File: src/rtl/btn_pkg.sv
// Shared definitions for the pushbutton conditioning front end.
package btn_pkg;

    // Board button channel indices.
    localparam int unsigned BTN_C = 0;
    localparam int unsigned BTN_U = 1;
    localparam int unsigned BTN_L = 2;
    localparam int unsigned BTN_R = 3;
    localparam int unsigned BTN_D = 4;

    // 10 ms debounce and 1.0 s long press at 100 MHz.
    localparam int unsigned DB_CYCLES_DEFAULT   = 1_000_000;
    localparam int unsigned LONG_CYCLES_DEFAULT = 100_000_000;

    // Per-channel state: released, pressed (timing hold), long press reported.
    typedef enum logic [1:0] {
        REL,
        PRS,
        LNG
    } btn_state_e;

endpackage

File: src/rtl/btn_debounce_ch.sv
// One button channel: two-flop synchroniser, debounce counter, hold timer and
// press/release/long event generation. All outputs come straight from flops.
module btn_debounce_ch
    import btn_pkg::*;
#(
    parameter int unsigned DB_CYCLES   = DB_CYCLES_DEFAULT,
    parameter int unsigned LONG_CYCLES = LONG_CYCLES_DEFAULT,
    parameter int unsigned CNT_W       = $clog2(LONG_CYCLES + 1)
) (
    input  logic clk_i,
    input  logic rst_i,
    input  logic raw_i,
    output logic level_o,
    output logic press_o,
    output logic release_o,
    output logic long_o,
    output logic held_o
);

    localparam logic [CNT_W-1:0] DbLast   = CNT_W'(DB_CYCLES - 1);
    localparam logic [CNT_W-1:0] LongLast = CNT_W'(LONG_CYCLES - 1);

    logic             s1_q, s2_q;
    logic [CNT_W-1:0] dbc_q, dbc_d;
    logic [CNT_W-1:0] hc_q, hc_d;
    btn_state_e       state_q, state_d;
    logic             rise, fall;
    logic             level_q, level_d;
    logic             press_q, press_d;
    logic             release_q, release_d;
    logic             long_q, long_d;
    logic             held_q, held_d;

    // Two-flop synchroniser for the asynchronous raw input.
    always_ff @(posedge clk_i) begin
        if (rst_i) begin
            s1_q <= 1'b0;
            s2_q <= 1'b0;
        end else begin
            s1_q <= raw_i;
            s2_q <= s1_q;
        end
    end

    // Debounce: count consecutive cycles s2 disagrees with the stable level.
    always_comb begin
        dbc_d = dbc_q;
        rise  = 1'b0;
        fall  = 1'b0;
        if (s2_q == level_q) begin
            dbc_d = '0;
        end else if (dbc_q == DbLast) begin
            dbc_d = '0;
            rise  = s2_q;
            fall  = ~s2_q;
        end else begin
            dbc_d = dbc_q + CNT_W'(1);
        end
    end

    // State, counter and registered output updates.
    always_ff @(posedge clk_i) begin
        if (rst_i) begin
            state_q   <= REL;
            dbc_q     <= '0;
            hc_q      <= '0;
            level_q   <= 1'b0;
            press_q   <= 1'b0;
            release_q <= 1'b0;
            long_q    <= 1'b0;
            held_q    <= 1'b0;
        end else begin
            state_q   <= state_d;
            dbc_q     <= dbc_d;
            hc_q      <= hc_d;
            level_q   <= level_d;
            press_q   <= press_d;
            release_q <= release_d;
            long_q    <= long_d;
            held_q    <= held_d;
        end
    end

    // Next state and hold counter; a debounced fall beats the long threshold.
    always_comb begin
        state_d = state_q;
        hc_d    = hc_q;
        unique case (state_q)
            REL: begin
                if (rise) begin
                    state_d = PRS;
                    hc_d    = '0;
                end
            end
            PRS: begin
                if (fall) begin
                    state_d = REL;
                    hc_d    = '0;
                end else if (hc_q == LongLast) begin
                    state_d = LNG;  // hc parks at the threshold
                end else begin
                    hc_d = hc_q + CNT_W'(1);
                end
            end
            LNG: begin
                if (fall) begin
                    state_d = REL;
                    hc_d    = '0;
                end
            end
            default: begin
                state_d = REL;
                hc_d    = '0;
            end
        endcase
    end

    // Output next-state decoded from the transition being taken.
    always_comb begin
        level_d   = (state_d != REL);
        press_d   = (state_q == REL) && (state_d == PRS);
        release_d = (state_q != REL) && (state_d == REL);
        long_d    = (state_q == PRS) && (state_d == LNG);
        held_d    = (state_d == LNG);
    end

    assign level_o   = level_q;
    assign press_o   = press_q;
    assign release_o = release_q;
    assign long_o    = long_q;
    assign held_o    = held_q;

endmodule

File: src/rtl/button_conditioner.sv
// Conditions N_BTN raw pushbuttons into clean levels and single-cycle
// press/release/long-press events for the subtask state machine.
module button_conditioner
    import btn_pkg::*;
#(
    parameter int unsigned N_BTN       = 5,
    parameter int unsigned DB_CYCLES   = DB_CYCLES_DEFAULT,
    parameter int unsigned LONG_CYCLES = LONG_CYCLES_DEFAULT
) (
    input  logic             clk,
    input  logic             rst,
    input  logic [N_BTN-1:0] btn_raw,
    output logic [N_BTN-1:0] btn_level,
    output logic [N_BTN-1:0] btn_press,
    output logic [N_BTN-1:0] btn_release,
    output logic [N_BTN-1:0] btn_long,
    output logic [N_BTN-1:0] btn_held
);

    localparam int unsigned CNT_W = $clog2(LONG_CYCLES + 1);

    // One independent conditioner per button.
    for (genvar i = 0; i < N_BTN; i++) begin : g_ch
        btn_debounce_ch #(
            .DB_CYCLES  (DB_CYCLES),
            .LONG_CYCLES(LONG_CYCLES),
            .CNT_W      (CNT_W)
        ) u_ch (
            .clk_i    (clk),
            .rst_i    (rst),
            .raw_i    (btn_raw[i]),
            .level_o  (btn_level[i]),
            .press_o  (btn_press[i]),
            .release_o(btn_release[i]),
            .long_o   (btn_long[i]),
            .held_o   (btn_held[i])
        );
    end

endmodule

File: config.mk
export PLATFORM = ihp-sg13g2
export DESIGN_NAME = button_conditioner
export DESIGN_NICKNAME = d
export VERILOG_FILES = /design/src/rtl/btn_pkg.sv /design/src/rtl/btn_debounce_ch.sv /design/src/rtl/button_conditioner.sv
export SDC_FILE = /design/constraint.sdc
export NUM_CORES = 1
export LEC_CHECK = 0
export ABC_AREA = 1
export BUFFER_PORTS_ARGS = -buffer_cell sg13g2_buf_2
export CORE_AREA = 25 25 275 278
export DETAILED_ROUTE_END_ITERATION = 7
export DIE_AREA = 0 0 300 303
export GPL_TIMING_DRIVEN = 0
export HOLD_SLACK_MARGIN = 0.12
export PLACE_DENSITY = 0.61
export SETUP_SLACK_MARGIN = 0.3
export SLEW_MARGIN = 20
export SYNTH_ARGS = -nofsm -noshare
export SYNTH_HDL_FRONTEND = slang
export SYNTH_HIERARCHICAL = 1
export SYNTH_SLANG_ARGS = --single-unit
export TNS_END_PERCENT = 1
File: constraint.sdc
create_clock -name clk -period 3.2 [get_ports clk]
set_input_delay 0.48 -clock clk [delete_from_list [all_inputs] [get_ports clk]]
set_output_delay 0.48 -clock clk [all_outputs]
set_load 0.005 [all_outputs]
==> results.json, run 1 <==
{
  "drtIter0Drc": 551,
  "grt_pass1_wl_um": 68440,
  "drc": 0,
  "die_area_mm2": 0.09090,
  "synth_top_cell_by_area": "dfrbpq_1",
  "pin_count": 32,
  "final-hold-violation-count": 0,
  "antenna_found_initial": 1,
  "layout-drive-gt1-share": 0.08524,
  "area_growth_pct": 17.18,
  "post_cts_resized": 0,
  "ys_top_cells_by_count": "dfrbpq_1, nor2_1, inv_1, nor3_1, nand2_1",
  "avgSynthCellArea_um2": 15.33,
  "gr-total-overflow": 0,
  "postCtsSetupRepairBufs": 0,
  "cp-end-kind": "flip-flop",
  "yosysUniqueCellTypes": 32,
  "drv_fanout": 0,
  "p_sw_mw": 1.176,
  "cp.required_ns": 3.37,
  "p_leak_nw": 1969,
  "gp_congestion": 0.4708,
  "viasPerCell": 5.360,
  "clk_pin_slew_ns": 0.03,
  "synth.most_common_cell": "dfrbpq_1",
  "dr.pass1.iters": 4,
  "wl_um": 40490,
  "grt_pass1_vias": 12220,
  "setup_viol": 0,
  "crit_path_start_kind": "flip-flop",
  "powerDensity_mw_per_mm2": 260.5,
  "power_frac_seq": 0.621,
  "finalCriticalPeriod_ns": 2.332,
  "fin_util": 0.5232,
  "synthTopCellsByArea": "dfrbpq_1, nor2_1, nor3_1",
  "synth_top_area_share": 0.5473,
  "relSlewSlack": 0.8495,
  "insertion_delay_ns": 0.31,
  "final_nets": 2236,
  "critPathArrivalTime_ns": 2.50,
  "cts_root_buf": "buf_8",
  "ir_drop_mv": 11.98,
  "dieWidth_um": 300,
  "finalClockSkew_ns": 0.01251,
  "clkSinkCount": 310,
  "vias": 11950,
  "cts_buffers": 48,
  "fp.dieH_um": 303,
  "clock_path_buffers": 3,
  "rsz0062_at_grt": "false",
  "coreArea_mm2": 0.06215,
  "num_antenna_cells": 0,
  "htreeDepth": 3,
  "syn-cell-area_mm2": 0.02775,
  "detailed_place_hpwl_um": 31000,
  "p_int_mw": 7.293,
  "fmax_mhz": 428.8,
  "critPathMaxFanout": 8,
  "tritoncts": "built",
  "seq_area_frac_synth": 0.5473,
  "start_util": 0.4465,
  "outcome": "finished, final reports clean",
  "drv_slew": 0,
  "path_class": "reg2reg",
  "track_usage": 0.05904,
  "ant_nets": 0,
  "rows": 66,
  "synth-main-ff-cell": "dfrbpq_1",
  "portBuffers": 30,
  "grt_max_degree": 9,
  "tightestPinTransition_ns": 0.3774,
  "final.setup.tns_ns": 0,
  "wl_per_cell_um": 18.16,
  "yosys_warnings": 8,
  "tapCellCount": 0,
  "clkPwrFrac": 0.367,
  "p_comb_frac": 0.012,
  "synth_cells": 1810,
  "nFillCells": 3577,
  "hp-class": "reg2reg",
  "maxCapViolCount": 0,
  "timing.final.crit_share": 0.7288,
  "ys_seq_elements": 310,
  "hold_buffers": 0,
  "p_sw_frac": 0.1388
}
-- per-stage QoR --
step / cell area (um^2) / std cells / setup slack, ns / hold WS (ns) / total power, mW
6_report: 32520 / 2229 / 0.8678 / 0.2579 / 8.470
2_1_floorplan: 29960 / 2115 / 1.606 / 0.2464 / 5.372
3_3_place_gp: 30240 / 2145 / 1.061 / 0.2479 / 5.391
3_5_place_dp: 30480 / 2179 / 0.8629 / 0.2520 / 5.397
5_1_grt: 32520 / 2229 / 0.5677 / 0.2645 / 8.691
4_1_cts: 32520 / 2229 / 0.8427 / 0.2596 / 8.531
-- flip-flops by register name, indices dropped and copies added (netlist names) --
name                 flops
g_ch.u_ch/dbc_q        135
g_ch.u_ch/hc_q         135
g_ch.u_ch/state_q       10
g_ch.u_ch/level_o        5
g_ch.u_ch/long_o         5
g_ch.u_ch/press_o        5
g_ch.u_ch/release_o      5
g_ch.u_ch/s1_q           5
g_ch.u_ch/s2_q           5
-- power groups by stage --
stage                     combinational (mW)  clock, mW  sequential, mW
after floorplan                       0.0702          0            5.30
after global placement                0.0880          0            5.30
after detailed placement              0.0944          0            5.30
after CTS                             0.0947       3.18            5.26
after global routing                   0.115       3.32            5.26
final                                 0.0979       3.11            5.26
-- worst paths after layout --
check                                     startpoint               endpoint  slack (ns)  cells past startpoint
worst max register to register  g_ch[1].u_ch/hc_q[0]  g_ch[1].u_ch/hc_q[11]        0.87                     15
worst min register to register     g_ch[2].u_ch/s1_q      g_ch[2].u_ch/s2_q        0.26                      1
worst max-delay path            g_ch[1].u_ch/hc_q[0]  g_ch[1].u_ch/hc_q[11]        0.87                     15
worst min-delay path               g_ch[2].u_ch/s1_q      g_ch[2].u_ch/s2_q        0.26                      1
-- per-layer routing --
| layer | track usage | part of all wire | wire [um] | up-vias |
|---|---|---|---|---|
| Metal1 | - | - | - | 6719 |
| Metal2 | 0.1420 | 0.55 | 22250 | 5130 |
| Metal3 | 0.09774 | 0.44 | 17790 | 92 |
| Metal4 | 0.0003724 | 0.010 | 407 | 6 |
| Metal5 | 0 | 0.0010 | 42 | - |
-- cell type report --
class                           instances  area [um^2]  area share
Timing Repair Buffer                   64        518.9     0.01596
Multi-Input combinational cell       1169        10630      0.3270
Tie cell                              310         2250     0.06919
Sequential cell                       310        15190      0.4670
Inverter                              298         1646     0.05061
Clock inverter                          1        7.258   0.0002232
Clock buffer                           49         2027     0.06233
Buffer                                 28        248.6    0.007645
-- cell usage in the layout, fill, tap and decap left out --
master,count
dfrbpq_1,310
tiehi,310
nor2_1,293
inv_1,287
nor3_1,203
nand2_1,159
nand3_1,82
a21oi_1,67
nor4_1,55
buf_1,48
o21ai_1,48
nand4_1,43
buf_2,42
buf_16,40
nor2b_1,40
nor3_2,37
nand2_2,26
nand2b_1,20
and2_1,19
and3_1,17
inv_2,11
buf_8,10
xnor2_1,10
a21o_1,9
nor2_2,9
a221oi_1,9
nor4_2,8
nand3b_1,5
or2_1,5
nor2b_2,4
a21oi_2,1
inv_4,1
buf_4,1
-- cells by family after synthesis --
logic type	share of synthesized area
AND/OR/NAND/NOR	0.3310
buffers and inverters	0.06826
flip-flops	0.5473
AO/OA/AOI/OAI	0.04695
XOR/XNOR	0.005231
other	0.001308
-- critical path: stages, from the launching register on --
cell	delay, ns
dfrbpq_1	0.18
inv_1	0.07
nor4_1	0.29
nand2_1	0.17
nor4_1	0.26
nand3_1	0.17
nand2_1	0.08
inv_1	0.05
nand2_1	0.10
inv_2	0.08
nand2_1	0.08
nand2_2	0.06
buf_1	0.16
buf_2	0.13
buf_1	0.17
nor3_1	0.14
(Power assumes the default switching activity.)
==> run 2, diff against run 1 <==
==> constraint.sdc (replaced) <==
create_clock -name clk -period 2.2 [get_ports clk]
set_input_delay 0.33 -clock clk [delete_from_list [all_inputs] [get_ports clk]]
set_output_delay 0.33 -clock clk [all_outputs]
set_load 0.005 [all_outputs]
==> run 2 against run 1 <==
- flip-flop and latch count unchanged
- sequential share of layout area decreased by 1.3 points
- design area increased by 2.9%
- clock skew about the same
- combinational power increased by 55%
- cell count increased by 2.4%
- critical path depth unchanged
- register-to-register slack got worse by 0.53 ns
- global-route usage about the same
- fmax increased by 25%
- clock-buffer cell count unchanged
==> results.json, run 2 (synthesized netlist as in run 1, its figures left out) <==
{
  "grt_pass1_vias": 12290,
  "htreeDepth": 3,
  "detailed_place_hpwl_um": 31000,
  "r2r_slack_ns": 0.33,
  "grt_max_degree": 9,
  "critPathArrivalTime_ns": 2.06,
  "metal2_length_um": 23020,
  "portBuffers": 30,
  "rsz0062_at_grt": "true",
  "ir_drop_mv": 8.436,
  "path_common_cell": "nor2_1",
  "final_nets": 2289,
  "coreArea_mm2": 0.06215,
  "hold_end": "g_ch[2].u_ch/hc_q[25]",
  "antenna_found_initial": 1,
  "r2r-end": "g_ch[2].u_ch/hc_q[24]",
  "holdWs_ns": 0.1540,
  "hold_buffers": 0,
  "cts_root_buf": "buf_8",
  "powerDensity_mw_per_mm2": 368.5,
  "outcome": "finished, final reports clean",
  "crit_path_cell_trace": "inv_1, nor4_2, nand4_1, nor2b_1, nand2_1, nor2_1, nand3_1, nor2_2, nand3_1, buf_4, nor2_1, inv_1, nor4_2, nor2_1, nor2_1",
  "final_cell_mix": "tiehi, dfrbpq_1, nor2_1, inv_1, nor3_1",
  "multi_input_area_mm2": 0.01098,
  "wl_per_cell_um": 18.17,
  "track_usage": 0.05943,
  "largestRegisters": "g_ch.u_ch/dbc_q x135, g_ch.u_ch/hc_q x135, g_ch.u_ch/state_q x10",
  "layout_commonest_cell": "tiehi",
  "tapCellCount": 0,
  "clock_path_buffers": 3,
  "maxCapViolCount": 0,
  "drtIter0Drc": 537,
  "area_growth_pct": 20.60,
  "ant_nets": 0,
  "num_antenna_cells": 0,
  "slowest_delay_ns": 0.19,
  "p_leak_nw": 1922,
  "place_inst": 2179,
  "nFillCells": 3527,
  "dieWidth_um": 300,
  "routed-wl-metal3_um": 17920,
  "grt_pass1_wl_um": 68910,
  "cts_buffers": 48,
  "layout-drive-gt1-share": 0.1205,
  "rr_startpoint": "g_ch[2].u_ch/hc_q[0]",
  "timing.final.crit_share": 0.8481,
  "dr.pass1.iters": 4,
  "worst-path-buf-inv": 3,
  "drv_fanout": 0,
  "critPathTopFamily": "simple AND/OR/NAND/NOR gates",
  "insertion_delay_ns": 0.31,
  "r2r_cells": 15,
  "drv_slew": 0,
  "setup_viol": 0,
  "rows": 66,
  "die_area_mm2": 0.09090,
  "drc": 0,
  "vias": 12140,
  "gr-total-overflow": 0,
  "crit_path_start_kind": "flip-flop",
  "clkSinkCount": 310,
  "final-hold-violation-count": 0,
  "cp-end-kind": "flip-flop",
  "min-delay-start": "rst",
  "cpMaxStageDelayCell": "dfrbpq_1",
  "pin_count": 32,
  "wl_um": 41450,
  "finalCriticalPeriod_ns": 1.866,
  "critPathMaxFanout": 4,
  "hp-class": "in2reg",
  "gp_congestion": 0.4708,
  "relSlewSlack": 0.8398,
  "clk_pin_slew_ns": 0.03,
  "whs_path_depth": 2,
  "fp.dieH_um": 303,
  "cp.required_ns": 2.39,
  "tritoncts": "built",
  "tightestPinTransition_ns": 0.4017,
  "fmax_mhz": 536.0,
  "viasPerCell": 5.322,
  "start_util": 0.4465,
  "finalClockSkew_ns": 0.01281,
  "fin_cells": 2282,
  "wl_metal4_um": 463,
  "path_class": "reg2reg",
  "seqCellArea_mm2": 0.01519
}
[run 2: through the flow]
stage	TNS [ns]	setup slack [ns]	total power [mW]	area [um^2]	utilization
2_1_floorplan	0	0.6056	7.814	29960	-
3_3_place_gp	0	0.06089	7.841	30240	0.4865
3_5_place_dp	-3.265	-0.1371	7.850	30480	0.4905
4_1_cts	0	0.2172	12.41	32800	0.5278
5_1_grt	0	0.1474	12.65	33460	0.5384
6_report	0	0.3342	12.33	33460	0.5384
[run 2: what timing repair did]
item                                    in CTS  in global routing
gates resized for setup                     40                 56
setup buffers                                9                 44
pin swaps                                   12                 53
endpoints found under the setup margin     138                182
[run 2: cell type report]
cell class	count	share of cell area
Inverter	298	0.04966
Tie cell	310	0.06723
Multi-Input combinational cell	1169	0.3282
Sequential cell	310	0.4540
Buffer	28	0.007862
Clock buffer	49	0.06056
Clock inverter	1	0.0002169
Timing Repair Buffer	117	0.03231
[run 2: worst reg2reg max path: stages, from the launching register on]
cell and delay [ns]:
dfrbpq_1 0.19, inv_1 0.08, nor4_2 0.18, nand4_1 0.13, nor2b_1 0.10, nand2_1 0.10, nor2_1 0.07, nand3_1 0.15
nor2_2 0.11, nand3_1 0.11, buf_4 0.11, nor2_1 0.08, inv_1 0.08, nor4_2 0.14, nor2_1 0.06, nor2_1 0.05
[run 2: worst max path at each step]
stage / startpoint / endpoint / depth (start not counted)
6_report: g_ch[2].u_ch/hc_q[0] / g_ch[2].u_ch/hc_q[24] / 15
5_1_grt: g_ch[2].u_ch/dbc_q[0] / g_ch[2].u_ch/dbc_q[24] / 12
4_1_cts: g_ch[0].u_ch/dbc_q[7] / g_ch[0].u_ch/hc_q[20] / 17
3_5_place_dp: g_ch[2].u_ch/hc_q[0] / g_ch[2].u_ch/hc_q[18] / 15
3_3_place_gp: g_ch[2].u_ch/hc_q[0] / g_ch[2].u_ch/hc_q[18] / 13
2_1_floorplan: g_ch[0].u_ch/dbc_q[0] / g_ch[0].u_ch/dbc_q[20] / 12
[run 2: per-layer routing]
metal,track usage,vias up,share of wire
Metal5,0,-,0.0012
Metal4,0.0003724,8,0.011
Metal3,0.09811,97,0.43
Metal2,0.1433,5214,0.56
Metal1,-,6825,-
[run 2: where the power goes]
| group | internal, mW | switching [mW] |
|---|---|---|
| Sequential | 7.65 | 0.00302 |
| Clock | 2.93 | 1.59 |
| Combinational | 0.0341 | 0.117 |
==> run 3, diff against run 2 <==
--- a/config.mk
+++ b/config.mk
@@ -12,7 +12,7 @@
 export DIE_AREA = 0 0 300 303
 export GPL_TIMING_DRIVEN = 0
 export HOLD_SLACK_MARGIN = 0.12
-export PLACE_DENSITY = 0.61
+export PLACE_DENSITY = 0.64
 export SETUP_SLACK_MARGIN = 0.3
 export SLEW_MARGIN = 20
 export SYNTH_ARGS = -nofsm -noshare
==> constraint.sdc (replaced) <==
create_clock -name clk -period 1.7 [get_ports clk]
set_input_delay 0.255 -clock clk [delete_from_list [all_inputs] [get_ports clk]]
set_output_delay 0.255 -clock clk [all_outputs]
set_load 0.005 [all_outputs]
==> run 3 against run 2 <==
- flip-flop and latch count stayed put
- largest power group unchanged
- die area is the same
- clock-buffer cell count stayed put
- critical endpoint is now g_ch[1].u_ch/hc_q[12]
- the flow now finishes with violations (setup timing)
- sequential power rose by 30%
- via count increased by 5.0%
==> results.json, run 3 (synthesized netlist as in run 1, its figures left out) <==
{
  "portBuffers": 30,
  "worst-path-buf-inv": 12,
  "ant_nets": 0,
  "track_usage": 0.06255,
  "tightestPinTransition_ns": 0.3844,
  "holdWs_ns": 0.2567,
  "multi_input_area_mm2": 0.01151,
  "p_sw_mw": 2.205,
  "violations": "setup timing",
  "viasPerCell": 5.363,
  "drc": 0,
  "nFillCells": 3399,
  "ir_drop_mv": 18.16,
  "dieWidth_um": 300,
  "maxCapViolCount": 0,
  "slowest_delay_ns": 0.20,
  "powerDensity_mw_per_mm2": 451.3,
  "dpl_cell_area_mm2": 0.03048,
  "start_util": 0.4465,
  "detailed_place_hpwl_um": 30640,
  "drtIter0Drc": 496,
  "wl_um": 44110,
  "p_sw_frac": 0.1379,
  "dr.pass1.iters": 5,
  "seqCellArea_mm2": 0.01525,
  "critPathArrivalTime_ns": 2.03,
  "cts_buffers": 48,
  "fmax_mhz": 539.2,
  "fp.dieH_um": 303,
  "clkPwrFrac": 0.365,
  "vias": 12750,
  "gr-total-overflow": 0,
  "clkSinkCount": 310,
  "tritoncts": "built",
  "cpMaxStageDelayCell": "nor4_2",
  "setup_viol": 31,
  "layout-drive-gt1-share": 0.2035,
  "hp-class": "reg2reg",
  "gp_congestion": 0.4692,
  "path_class": "reg2reg",
  "grt_pass1_vias": 12670,
  "timing.final.crit_share": 1.091,
  "crit_path_start_kind": "flip-flop",
  "cp-end-kind": "flip-flop",
  "top_usage_layer": "Metal2",
  "critPathMaxFanout": 2,
  "htreeDepth": 3,
  "relSlewSlack": 0.8467,
  "metal2_length_um": 25530,
  "final_nets": 2385,
  "grt_max_degree": 9,
  "path_common_cell": "buf_1",
  "cts_root_buf": "buf_8",
  "critPathTopFamily": "buffers and inverters",
  "layout_commonest_cell": "tiehi",
  "routed-wl-metal3_um": 17640,
  "p_comb_frac": 0.016,
  "area_growth_pct": 27.68,
  "final-hold-violation-count": 0,
  "final_cell_area_mm2": 0.03543,
  "finalCriticalPeriod_ns": 1.855,
  "outcome": "finished with violations",
  "power_frac_seq": 0.619,
  "die_area_mm2": 0.09090,
  "grt_pass1_wl_um": 72580,
  "rsz0062_at_grt": "true",
  "p_int_mw": 13.79,
  "rows": 66,
  "wl_per_cell_um": 18.55,
  "use_metal3": 0.09497,
  "cp.required_ns": 1.87,
  "crit_path_cell_trace": "inv_2, nor4_2, nand4_1, nor2b_1, buf_1, buf_2, buf_2, buf_1, buf_1, buf_1, buf_1, buf_1, buf_1, buf_1, buf_1, nor2b_2, nor2_1, nor3_1",
  "use_metal4": 0,
  "finalClockSkew_ns": 0.008185,
  "largestRegisters": "g_ch.u_ch/dbc_q x135, g_ch.u_ch/hc_q x135, g_ch.u_ch/state_q x10",
  "antenna_found_initial": 1,
  "wl_metal4_um": 859,
  "drv_fanout": 0,
  "drv_slew": 0,
  "clk_pin_slew_ns": 0.03,
  "p_leak_nw": 1838,
  "final_cell_mix": "tiehi, dfrbpq_1, nor2_1, inv_1, nor3_1",
  "coreArea_mm2": 0.06215,
  "num_antenna_cells": 0,
  "grt_util_metal2": 0.1616,
  "fin_util": 0.5701,
  "pin_count": 32,
  "insertion_delay_ns": 0.30,
  "clock_path_buffers": 3,
  "tapCellCount": 0,
  "layout_setup_ws_ns": -0.1547
}
[run 3: cell types whose count changed in the layout (fill, tap and decap cells not counted), sizes merged]
cell / delta
buf: +86
dlygate4sd3: +10
[run 3: area by class of cell]
class	instances	share of cell area
timing repair buffer	213	0.06206
clock buffer	49	0.05720
multi-input combinational	1169	0.3248
sequential	310	0.4305
inverter	298	0.05054
clock inverter	1	0.0002048
buffer	28	0.01116
tie	310	0.06350
[run 3: power groups by stage]
stage	Combinational, mW	Sequential (mW)	Clock (mW)
4_1_cts	0.233	9.90	5.97
6_report	0.251	9.91	5.84
3_3_place_gp	0.165	9.98	0
5_1_grt	0.284	9.90	6.27
3_5_place_dp	0.177	9.98	0
2_1_floorplan	0.132	9.98	0
[run 3: through the flow]
step | setup slack [ns] | setup TNS, ns | std cells | power, mW
floorplan | 0.1056 | 0 | 2115 | 10.11
global placement | -0.3371 | -30.66 | 2145 | 10.15
detailed placement | -0.5679 | -52.65 | 2179 | 10.16
CTS | -0.05495 | -1.158 | 2361 | 16.11
global route | -0.2547 | -18.50 | 2378 | 16.45
finish | -0.1547 | -1.704 | 2378 | 15.99
[run 3: path summary, 6_finish.rpt]
kind / to / slack (ns) / cells past startpoint / from
hold reg to reg: g_ch[2].u_ch/s2_q / 0.26 / 1 / g_ch[2].u_ch/s1_q
setup / recovery: g_ch[1].u_ch/hc_q[12] / -0.15 / 18 / g_ch[1].u_ch/hc_q[4]
hold / removal: g_ch[2].u_ch/s2_q / 0.26 / 1 / g_ch[2].u_ch/s1_q
setup reg to reg: g_ch[1].u_ch/hc_q[12] / -0.15 / 18 / g_ch[1].u_ch/hc_q[4]
[run 3: what timing repair did]
action / CTS / global route
endpoints found under the hold margin: 10 / 0
setup buffers: 122 / 17
resized for setup: 232 / 122
hold buffers: 10 / 0
setup endpoints to repair: 254 / 278
pin swaps: 130 / 115
[run 3: per-layer routing]
layer / vias up / part of all wire
Metal5: - / 0.0017
Metal4: 12 / 0.019
Metal3: 198 / 0.40
Metal2: 5527 / 0.58
Metal1: 7016 / -
